===== src/rtl/noc_pkg.sv =====
// Shared NoC definitions for the virtual-channel input buffer:
// default widths and depths, plus the VC identifier type.
package noc_pkg;

  localparam int FLIT_W_DEF   = 8;
  localparam int NUM_VC       = 2;
  localparam int VC_DEPTH_DEF = 4;

  typedef enum logic {
    VC0 = 1'b0,
    VC1 = 1'b1
  } vc_id_t;

endpackage : noc_pkg


===== src/rtl/vc_input_buffer_if.sv =====
// Link-side and switch-side signals of the VC input buffer.
// The slave modport is the buffer; the master modport is the link/switch driver.
interface vc_input_buffer_if
  import noc_pkg::*;
#(
  parameter int FLIT_W = FLIT_W_DEF
);

  logic [FLIT_W-1:0] in_data;
  vc_id_t            in_vc;
  logic              in_valid;
  logic              out_ready;
  logic [NUM_VC-1:0] in_ready;
  logic [FLIT_W-1:0] vc0_data;
  logic [FLIT_W-1:0] vc1_data;
  logic              vc0_valid;
  logic              vc1_valid;
  logic [NUM_VC-1:0] credit_out;
  logic              overflow_err;

  modport slave (
    input  in_data, in_vc, in_valid, out_ready,
    output in_ready, vc0_data, vc1_data, vc0_valid, vc1_valid,
           credit_out, overflow_err
  );

  modport master (
    output in_data, in_vc, in_valid, out_ready,
    input  in_ready, vc0_data, vc1_data, vc0_valid, vc1_valid,
           credit_out, overflow_err
  );

endinterface : vc_input_buffer_if


===== src/rtl/vc_fifo.sv =====
// Single-VC circular FIFO: registered pointers and count, head always visible.
// A push on full or a pop on empty is ignored.
module vc_fifo
  import noc_pkg::*;
#(
  parameter int FLIT_W = FLIT_W_DEF,
  parameter int DEPTH  = VC_DEPTH_DEF,
  localparam int PTR_W = $clog2(DEPTH),
  localparam int CNT_W = PTR_W + 1
) (
  input  logic              clk,
  input  logic              reset,
  input  logic              push,
  input  logic [FLIT_W-1:0] push_data,
  input  logic              pop,
  output logic [FLIT_W-1:0] head,
  output logic              full,
  output logic              empty,
  output logic [CNT_W-1:0]  count
);

  logic [FLIT_W-1:0] mem [DEPTH];
  logic [PTR_W-1:0]  wr_ptr;
  logic [PTR_W-1:0]  rd_ptr;
  logic              do_push;
  logic              do_pop;

  assign full    = (count == CNT_W'(DEPTH));
  assign empty   = (count == '0);
  assign do_push = push && !full;
  assign do_pop  = pop && !empty;
  assign head    = mem[rd_ptr];

  // Pointers wrap naturally because DEPTH is a power of two.
  always_ff @(posedge clk) begin
    if (reset) begin
      wr_ptr <= '0;
      rd_ptr <= '0;
      count  <= '0;
    end else begin
      if (do_push) wr_ptr <= wr_ptr + PTR_W'(1);
      if (do_pop)  rd_ptr <= rd_ptr + PTR_W'(1);
      unique case ({do_push, do_pop})
        2'b10:   count <= count + CNT_W'(1);
        2'b01:   count <= count - CNT_W'(1);
        default: count <= count;
      endcase
    end
  end

  // NOTE: storage has no reset; only the pointers/count define validity,
  // which keeps the array a plain RAM with no reset fan-out.
  always_ff @(posedge clk) begin
    if (do_push) mem[wr_ptr] <= push_data;
  end

endmodule : vc_fifo


===== src/rtl/vc_input_buffer.sv =====
// Two-VC router input buffer: per-VC FIFOs, fixed VC0-over-VC1 pop priority,
// registered credit return and a sticky overflow flag.
module vc_input_buffer
  import noc_pkg::*;
#(
  parameter int FLIT_W   = FLIT_W_DEF,
  parameter int VC_DEPTH = VC_DEPTH_DEF
) (
  input  logic               clk,
  input  logic               reset,
  vc_input_buffer_if.slave   bus
);

  localparam int CNT_W = $clog2(VC_DEPTH) + 1;

  logic [NUM_VC-1:0] push;
  logic [NUM_VC-1:0] pop;
  logic [NUM_VC-1:0] full;
  logic [NUM_VC-1:0] empty;
  logic [CNT_W-1:0]  count0;
  logic [CNT_W-1:0]  count1;
  logic              drop;
  logic [NUM_VC-1:0] credit_q;
  logic              overflow_q;

  // Full comes from registered count, so a same-cycle pop never frees a slot
  // for the incoming flit.
  assign push[0] = bus.in_valid && (bus.in_vc == VC0) && !full[0];
  assign push[1] = bus.in_valid && (bus.in_vc == VC1) && !full[1];
  assign drop    = bus.in_valid && full[bus.in_vc];

  assign bus.vc0_valid = !empty[0] && bus.out_ready;
  assign bus.vc1_valid = !empty[1] && bus.out_ready;

  // The switch serves VC0 first; VC1 only moves when VC0 has nothing to offer.
  assign pop[0] = bus.vc0_valid;
  assign pop[1] = bus.vc1_valid && !bus.vc0_valid;

  assign bus.in_ready     = ~full;
  assign bus.credit_out   = credit_q;
  assign bus.overflow_err = overflow_q;

  vc_fifo #(.FLIT_W(FLIT_W), .DEPTH(VC_DEPTH)) u_fifo_vc0 (
    .clk       (clk),
    .reset     (reset),
    .push      (push[0]),
    .push_data (bus.in_data),
    .pop       (pop[0]),
    .head      (bus.vc0_data),
    .full      (full[0]),
    .empty     (empty[0]),
    .count     (count0)
  );

  vc_fifo #(.FLIT_W(FLIT_W), .DEPTH(VC_DEPTH)) u_fifo_vc1 (
    .clk       (clk),
    .reset     (reset),
    .push      (push[1]),
    .push_data (bus.in_data),
    .pop       (pop[1]),
    .head      (bus.vc1_data),
    .full      (full[1]),
    .empty     (empty[1]),
    .count     (count1)
  );

  // NOTE: sequential state uses non-blocking assignments so every register
  // samples pre-edge values regardless of block ordering.
  always_ff @(posedge clk) begin
    if (reset) begin
      credit_q   <= '0;
      overflow_q <= 1'b0;
    end else begin
      credit_q   <= pop;
      overflow_q <= overflow_q | drop;
    end
  end

endmodule : vc_input_buffer


===== src/flat_wrapper.sv =====
// flat-port wrapper written by rule: the top's interface ports become plain ports
module vc_input_buffer_flat import noc_pkg::*;
#(
  parameter int FLIT_W   = FLIT_W_DEF,
  parameter int VC_DEPTH = VC_DEPTH_DEF
)
  (clk, reset, bus_in_data, bus_in_vc, bus_in_valid, bus_out_ready, bus_in_ready, bus_vc0_data, bus_vc1_data, bus_vc0_valid, bus_vc1_valid, bus_credit_out, bus_overflow_err);
  vc_input_buffer_if #(.FLIT_W(FLIT_W)) bus_i ();
  input  logic clk;
  input  logic reset;
  input wire logic [$bits(bus_i.in_data)-1:0] bus_in_data;
  input wire logic [$bits(bus_i.in_vc)-1:0] bus_in_vc;
  input wire logic [$bits(bus_i.in_valid)-1:0] bus_in_valid;
  input wire logic [$bits(bus_i.out_ready)-1:0] bus_out_ready;
  output wire logic [$bits(bus_i.in_ready)-1:0] bus_in_ready;
  output wire logic [$bits(bus_i.vc0_data)-1:0] bus_vc0_data;
  output wire logic [$bits(bus_i.vc1_data)-1:0] bus_vc1_data;
  output wire logic [$bits(bus_i.vc0_valid)-1:0] bus_vc0_valid;
  output wire logic [$bits(bus_i.vc1_valid)-1:0] bus_vc1_valid;
  output wire logic [$bits(bus_i.credit_out)-1:0] bus_credit_out;
  output wire logic [$bits(bus_i.overflow_err)-1:0] bus_overflow_err;
  assign bus_i.in_data = bus_in_data;
  assign bus_i.in_vc = bus_in_vc;
  assign bus_i.in_valid = bus_in_valid;
  assign bus_i.out_ready = bus_out_ready;
  assign bus_in_ready = bus_i.in_ready;
  assign bus_vc0_data = bus_i.vc0_data;
  assign bus_vc1_data = bus_i.vc1_data;
  assign bus_vc0_valid = bus_i.vc0_valid;
  assign bus_vc1_valid = bus_i.vc1_valid;
  assign bus_credit_out = bus_i.credit_out;
  assign bus_overflow_err = bus_i.overflow_err;
  vc_input_buffer #(.FLIT_W(FLIT_W), .VC_DEPTH(VC_DEPTH)) u_core (.clk(clk), .reset(reset), .bus(bus_i));
endmodule

===== config.mk =====
export PLATFORM = ihp-sg13g2
export DESIGN_NAME = vc_input_buffer_flat
export DESIGN_NICKNAME = d
export VERILOG_FILES = /design/src/rtl/noc_pkg.sv /design/src/rtl/vc_input_buffer_if.sv /design/src/rtl/vc_fifo.sv /design/src/rtl/vc_input_buffer.sv /design/src/flat_wrapper.sv
export SDC_FILE = /design/constraint.sdc
export NUM_CORES = 1
export LEC_CHECK = 0
export BUFFER_PORTS_ARGS = -buffer_cell sg13g2_buf_1
export CAP_MARGIN = 20
export CELL_PAD_IN_SITES_DETAIL_PLACEMENT = 0
export CELL_PAD_IN_SITES_GLOBAL_PLACEMENT = 1
export CORE_MARGIN = 25
export CORE_UTILIZATION = 45
export DETAILED_ROUTE_END_ITERATION = 7
export PLACE_DENSITY = 0.79
export SLEW_MARGIN = 40
export SYNTH_ARGS = -nofsm -noshare
export SYNTH_HDL_FRONTEND = slang
export SYNTH_SLANG_ARGS = --single-unit

===== constraint.sdc =====
create_clock -name clk -period 1.15 [get_ports clk]
set_input_delay 0.23 -clock clk [delete_from_list [all_inputs] [get_ports clk]]
set_output_delay 0.23 -clock clk [all_outputs]
set_load 0.005 [all_outputs]

# [After elaboration in Yosys (flattened, before gate mapping)]
# Memories as Yosys holds them, arrays and structs flattened. A register that Yosys moved wholly into a read port is not among the register bits.
# Cells that the tools add are included.
[word_totals] ff_bits=17 ram_bits=64 elab_cells=61 memories=2
[mem_list] memory="u_core.u_fifo_vc0.mem" words=4 word_bits=8 read_ports=1 rd_clocked_by_memory_dff=1 write_ports=1 line_no="vc_fifo.sv:22" source="logic [FLIT_W-1:0] mem [DEPTH];"
[mem_list] memory="u_core.u_fifo_vc1.mem" words=4 word_bits=8 read_ports=1 rd_clocked_by_memory_dff=1 write_ports=1 line_no="vc_fifo.sv:22"
[classes] n_addsub=8 magnitude_cmp=1 eq_ne=6 muxes=12 n_bitwise=3 reduce_logical=21
[op_table] op="$logic_and 1x1->1" n=12
[op_table] op="$pmux 3 s2" n=2
[op_table] op="$add 2x1->2 const B" n=4
[op_table] op="$mux 2" n=4
[op_table] op="$add 3x1->3 const B" n=2
[op_table] op="$eq 3x3->1 const B" n=2
[op_table] op="$logic_not 3->1" n=2
[op_table] op="$mux 1" n=6
[op_table] op="$sub 3x1->3 const B" n=2
[op_table] op="$logic_not 1->1" n=5
[op_table] op="$eq 2x1->1 const B" n=2
[op_table] op="$eq 2x2->1 const B" n=2
[op_table] op="$reduce_bool 2->1" n=2
[op_table] op="$lt 1x2->1 const B" n=1
[op_table] op="$not 2->2" n=1
[op_table] op="$not 1->1" n=1
[op_table] op="$or 1x1->1" n=1

# [Logic depth before layout (Yosys ltp)]
# Gate-level depths: netlist of run 1.
[logic_depth] depth_word=8 depth_mapped=5

# [Hierarchy]
# Synthesis of run 1 repeated with hierarchy kept, for this count alone.
[unflattened] cells_unflattened=279 hier_area_um2=7197.7
[by_module_without_submodules] module="vc_fifo" n_inst=2 cells_per_inst=130 area_each_um2=3449.2 seq_area_each_um2=2008.5
[by_module_without_submodules] module="vc_input_buffer" n_inst=1 cells_per_inst=19 area_each_um2=299.4 seq_area_each_um2=147.0

# [Worst setup path before layout of run 1]
# OpenSTA, ideal clock, no wires.
[synth_timing] path_kind="input -> register" from="in bus_in_vc" to="mem u_core.u_fifo_vc0.mem[3][0] in the netlist's numbering" t_arrival_ns=0.867 path_slack_ns=0.161 stages=5 n_path_buf=1 cell_sequence="nand2b_2 > a21oi_2 > and3_1 > buf_8 > mux2_1"
[synth_between] elab_chain_cells=6
[synth_lines] item="start, declared" line_no="flat_wrapper.sv:12" source="input wire logic [$bits(bus_i.in_vc)-1:0] bus_in_vc;"
[synth_lines] item="$not 1->1" line_no="vc_input_buffer.sv:28" source="assign push[0] = bus.in_valid && (bus.in_vc == VC0) && !full[0];"
[synth_lines] item="$logic_and 1x1->1 (2 in a row)" line_no="vc_input_buffer.sv:28"
[synth_lines] item="$logic_and 1x1->1" line_no="vc_fifo.sv:30" source="assign do_push = push && !full;"
[synth_lines] item="$mux 1" line_no="vc_fifo.sv:54" source="if (do_push) mem[wr_ptr] <= push_data;"
[synth_lines] item="$mux 1 (implied by the code)" line_no="vc_fifo.sv:54"
[synth_lines] item="end, declared" line_no="vc_fifo.sv:22"
# Every way passes these cells.

==> results of run 1 <==
==> where the power goes <==
group          internal (mW)  switching, mW  total (mW)
Sequential              4.64          0.169        4.81
Combinational          0.508          0.275       0.783
Clock                   1.08          0.764        1.84
Total                   6.23           1.21        7.44
==> routing by layer <==
layer,vias to the layer above,global-route usage (%),part of all wire [%]
Metal5,-,0,0
Metal4,0,0,1.4
Metal3,34,7.70,43
Metal2,999,12.0,55
Metal1,1332,-,-
==> Yosys cell counts (3+ instances only) <==
library cell,count
dfrbpq_1,85
mux2_1,68
nor2_1,18
mux4_1,16
a21oi_1,8
inv_1,7
nand2_1,7
nand3_1,7
buf_2,6
buf_1,5
and3_1,4
buf_4,4
nand2b_1,4
nor3_1,4
xnor2_1,4
nand3b_1,3
nand4_1,3
nor4_1,3
o21ai_1,3
==> sequential cells by signal, summed over array words and instances, names as in the netlist, named ones only <==
signal and count:
u_core.u_fifo_vc1.wr_ptr 2, u_core.u_fifo_vc0.rd_ptr 2, u_core.bus.credit_out 2, u_core.bus.overflow_err 1, u_core.u_fifo_vc1.rd_ptr 2, u_core.u_fifo_vc1.mem 32
u_core.u_fifo_vc0.mem 32, u_core.u_fifo_vc1.count 3, u_core.u_fifo_vc0.wr_ptr 2, u_core.u_fifo_vc0.count 3
==> logic make-up after synthesis <==
family,Yosys count
buffers and inverters,23
muxes,85
DFF,85
xor gates and xnor gates,6
AOI/OAI and AO/OA,15
other,1
and+or+nand+nor,62
==> through the flow <==
stage                     utilization [%]  cells  hold WS (ps)  setup WS [ps]
after floorplan                         -    361           275            161
after global placement               53.3    406           280           71.4
after detailed placement             53.3    406           290           53.7
after CTS                            56.7    436           114          -72.6
after global routing                 57.7    447           110           -117
final                                57.7    447           123          -48.0
==> final timing paths <==
kind	start	endpoint	slack [ps]	cells past startpoint
min reg2reg	u_core.bus.overflow_err	u_core.bus.overflow_err	300	2
max reg2reg	u_core.u_fifo_vc0.count[0]	u_core.u_fifo_vc0.count[0]	110	8
min	reset	u_core.u_fifo_vc0.rd_ptr[0]	120	2
max	flop	bus_vc1_data[0]	-50	3
==> layout make-up <==
| type | count | area (um^2) | area share [%] |
|---|---|---|---|
| tie | 85 | 617 | 7.08 |
| clock inverter | 11 | 59.9 | 0.687 |
| timing repair buffer | 74 | 731 | 8.39 |
| clock buffer | 17 | 392 | 4.50 |
| inverter | 7 | 38.1 | 0.437 |
| sequential | 85 | 4170 | 47.9 |
| multi-input combinational | 168 | 2700 | 31.0 |
==> critical path: stages, from the launching register on <==
cell,delay [ps]
dfrbpq_1,190
buf_8,110
mux4_1,250
buf_2,90
==> what timing repair did <==
| item | in CTS | in global routing |
|---|---|---|
| setup buffers | 3 | 11 |
| hold buffers | 0 | 0 |
| endpoints found under the setup margin | 18 | 26 |
| pin swaps | 2 | 7 |
| resized for setup | 14 | 20 |
==> results.txt, run 1 <==
Metal3 wire len: 4610 um
Post-synthesis mux area share: 26.4%
Root Driver: buf_4
Skew final: 4.06 ps
Yosys cell types: 33
Maximum VDD drop: 9.68 mV
Finish-stage setup viols: 14
Static leakage: 452 nW
Flops & latches, synth: 85
GP Congestion: 0.498
Pre-antenna DRT Iters: 5
Antenna violations before repair: 0
Via count: 2,365
Crit path arrival time: 970 ps
Main flop type after synthesis: dfrbpq_1
Die area: 30,700 um^2
Critical Path RT: 920 ps
Largest net degree at the start of global routing: 17
Crit path launch type: flop
Most frequent cells in the layout: 85 x tiehi, 79 x dfrbpq_1, 68 x mux2_1
Via density: 5.29
Peak fanout along the critical path: 8
Post-DP HPWL: 7700 um
Port buffer count: 35
Filler cells: 769
Clock Latency Late Sink: 330 ps
# Taps: 0
Avg Cell Area, Syn: 25.5 um^2
Register area share after synthesis: 58.9%
Total GRT Usage: 4.82%
Post-route worst setup slack: -48.0 ps
DRC: 0
Worst Tran Pin Value: 201 ps
Synth Cell Area: 7070 um^2
Core Box Area: 15,100 um^2
Vias in the first global route: 2,518
Final #Nets: 451
Most common cell after layout, fill and taps aside: tiehi
Simple-gate share of the synthesized area: 8.19%
Top post-synthesis cells by area: dfrbpq_1 59%, mux2_1 17%, mux4_1 8.6%
Clock-pin slew on the worst setup and hold paths: 30 ps
Global-route wire length before repair: 16,600 um
Metal4 Routed Length: 155 um
Unrepaired setup endpoints after global routing: yes
Std-Cell Rows: 32
Ys Warns: 1
Antenna cells: 0
Fin area: 8710 um^2
Hold Crit Class: primary input to flop
Die H: 175 um
Starting Density: 46.8%
Minimum clock period: 1200 ps
Largest family of logic cells by synthesized area: multiplexers
Syn Inst Count: 277
Fin. Hold Viols: 0
Routed wire length: 10,700 um
Top-area cell type share of the netlist area: 58.9%
Failing checks: max-fanout violations, negative setup slack
Setup TNS: -222 ps
Slew Viols, Final: 0
Crit share post-route: 104%
Htree depth: 4
Compound-cell area share of the yosys netlist: 2.21%
Max-fanout violation count: 1
Number of CTS-inserted buffers: 17
Placement Cell Area: 8040 um^2
Routed length per instance: 23.9 um
Rel. slew slack: 92.0%
Die width: 175 um
Post-synthesis xor/xnor area fraction: 1.23%
Antenna Nets Post-Route: 0
Critical Path End Type: output port
Largest area contributor in the netlist: dfrbpq_1
Fmax: 835 MHz
Max Cap Viol: 0
Clock tree sinks: 85
Worst Path Class, Setup: flop to output port
CTS tree: done
Clock Path Buffers: 2
Routed length on Metal2: 5920 um
P&R area growth vs syn: 23.3%
Share of cells above drive strength 1: 14.1%
Pwr Density: 853 nW/um^2
Status: complete, but fails checks
Total Power Consumption: 7.44 mW
Iter 0 DRT Violations: 106
GRT overflow: 0
IO Count: 36
Note: power is estimated with default switching activity, not from simulation.
==> inputs of run 2 (changes only) <==
BUFFER_PORTS_ARGS = -buffer_cell sg13g2_buf_2   (was -buffer_cell sg13g2_buf_1)
==> results.txt, run 2 (synthesis gave the netlist of run 1 again) <==
Largest net degree at the start of global routing: 17 (unchanged)
Routed wire length: 10,700 um (about the same)
Die area: 30,700 um^2 (unchanged)
Root Driver: buf_4 (unchanged)
Iter 0 DRT Violations: 95 (was 106)
Crit path arrival time: 960 ps (was 970 ps)
Total Power Consumption: 7.44 mW (about the same)
Switch Pwr: 1.21 mW (about the same)
Starting Density: 46.8% (unchanged)
Clock power frac: 24.9% (was 24.8%)
Clock Latency Late Sink: 330 ps (about the same)
Worst R2R Setup Slack: 110 ps (about the same)
Pint: 6.22 mW (was 6.23 mW)
Hold Crit Class: primary input to flop (unchanged)
Slew Viols, Final: 0 (unchanged)
Global-route wire length before repair: 16,900 um (was 16,600 um)
Max-fanout violation count: 1 (unchanged)
GRT overflow: 0 (unchanged)
Skew final: 5.18 ps (was 4.06 ps)
Area of the multi-input gates: 2690 um^2 (was 2700 um^2)
Minimum clock period: 1190 ps (was 1200 ps)
Std-Cell Rows: 32 (unchanged)
Clock-pin slew on the worst setup and hold paths: 30 ps (about the same)
Fin. Hold Viols: 0 (unchanged)
Static leakage: 456 nW (was 452 nW)
Antenna Nets Post-Route: 0 (unchanged)
Unrepaired setup endpoints after global routing: yes (unchanged)
GP Congestion: 0.506 (was 0.498)
Share of cells above drive strength 1: 18.4% (was 14.1%)
Pre-antenna DRT Iters: 4 (was 5)
Status: complete, but fails checks (unchanged)
Failing checks: max-fanout violations, negative setup slack (unchanged)
CTS tree: done (unchanged)
Routed length per instance: 24.7 um (was 23.9 um)
Port buffer count: 35 (unchanged)
Combinational share of power: 10.4% (was 10.5%)
Worst hold start: reset (unchanged)
Antenna cells: 0 (unchanged)
Post-DP HPWL: 7690 um (was 7700 um)
Antenna violations before repair: 0 (unchanged)
Crit share post-route: 103% (was 104%)
P&R area growth vs syn: 22.3% (was 23.3%)
Top Registers: u_core.u_fifo_vc0.mem x32, u_core.u_fifo_vc1.mem x32 (unchanged)
Die H: 175 um (unchanged)
Crit path launch type: flop (unchanged)
Finish-stage setup viols: 14 (unchanged)
Switch share: 16.3% (was 16.2%)
FF+latch area: 4170 um^2 (about the same)
IO Count: 36 (unchanged)
DRC: 0 (unchanged)
# Taps: 0 (unchanged)
Critical Path End Type: output port (unchanged)
Worst Tran Pin Value: 190 ps (was 201 ps)
Core Box Area: 15,100 um^2 (unchanged)
Power share of the sequential group: 64.7% (about the same)
Rel. slew slack: 92.4% (was 92.0%)
Critical R2R Launch: u_core.u_fifo_vc0.count[0] (unchanged)
Maximum VDD drop: 10.5 mV (was 9.68 mV)
Via count: 2,309 (was 2,365)
Clock tree sinks: 85 (unchanged)
Final #Nets: 438 (was 451)
Die width: 175 um (unchanged)
Fmax: 843 MHz (was 835 MHz)
Max Cap Viol: 0 (unchanged)
Worst Path Class, Setup: flop to output port (unchanged)
Htree depth: 4 (unchanged)
Vias in the first global route: 2,613 (was 2,518)
CTS Hold Buffers Added: 0 (unchanged)
Post-route worst setup slack: -36.1 ps (was -48.0 ps)
Most frequent cells in the layout: 85 x tiehi, 80 x dfrbpq_1, 68 x mux2_1 (was 85 x tiehi, 79 x dfrbpq_1, 68 x mux2_1)
Setup TNS: -258 ps (was -222 ps)
Pwr Density: 860 nW/um^2 (was 853 nW/um^2)
Total GRT Usage: 4.89% (was 4.82%)
Number of CTS-inserted buffers: 17 (unchanged)
Critical Path RT: 920 ps (about the same)
Filler cells: 770 (was 769)
Most common cell after layout, fill and taps aside: tiehi (unchanged)
Via density: 5.32 (was 5.29)
Peak fanout along the critical path: 6 (was 8)
Clock Path Buffers: 2 (unchanged)
## run 2: per-layer routing
layer / track usage, % / wire length [um]
Metal2: 12.1 / 6050
Metal4: 0 / 27
Metal5: 0 / 0
Metal3: 7.96 / 4640
## run 2: what timing repair did
item | CTS | global route
endpoints found under the setup margin | 18 | 25
gates resized for setup | 8 | 5
pin swaps | 2 | 1
setup buffers | 4 | 0
hold endpoints to repair | 0 | 0
## run 2: power by group through the flow
stage	clock, mW	sequential [mW]	combinational [mW]
after floorplan	0	4.79	0.539
after global placement	0	4.85	0.746
after detailed placement	0	4.86	0.758
after CTS	1.90	4.81	0.779
after global routing	2.03	4.85	0.857
final	1.85	4.81	0.773
## run 2: worst paths after layout
kind / end / depth (start not counted)
worst max-delay path: bus_vc1_data[3] / 3
worst min-delay path: u_core.u_fifo_vc0.count[1] / 2
worst max register to register: u_core.u_fifo_vc1.rd_ptr[0] / 6
worst min register to register: u_core.bus.overflow_err / 2
## run 2: layout make-up
cell class,instances,area share (%)
Clock buffer,17,4.53
Clock inverter,11,0.693
Inverter,7,0.441
Multi-Input combinational cell,168,31.1
Sequential cell,85,48.3
Tie cell,85,7.14
Timing Repair Buffer,61,7.79
## run 2: critical path: stages, from the launching register on
cell and delay (ps):
dfrbpq_2 210, buf_8 110, mux4_1 230, buf_2 80
## run 2: stage by stage
step	setup WS (ps)	area [um^2]	hold slack, ps	util (%)	std cells
final	-36.1	8650	55.9	57.3	434
after global routing	-98.7	8650	37.5	57.3	434
after CTS	-71.8	8610	40.0	57.1	434
after detailed placement	34.0	8080	293	53.5	402
after global placement	59.8	8080	287	53.5	402
after floorplan	161	7680	275	-	361
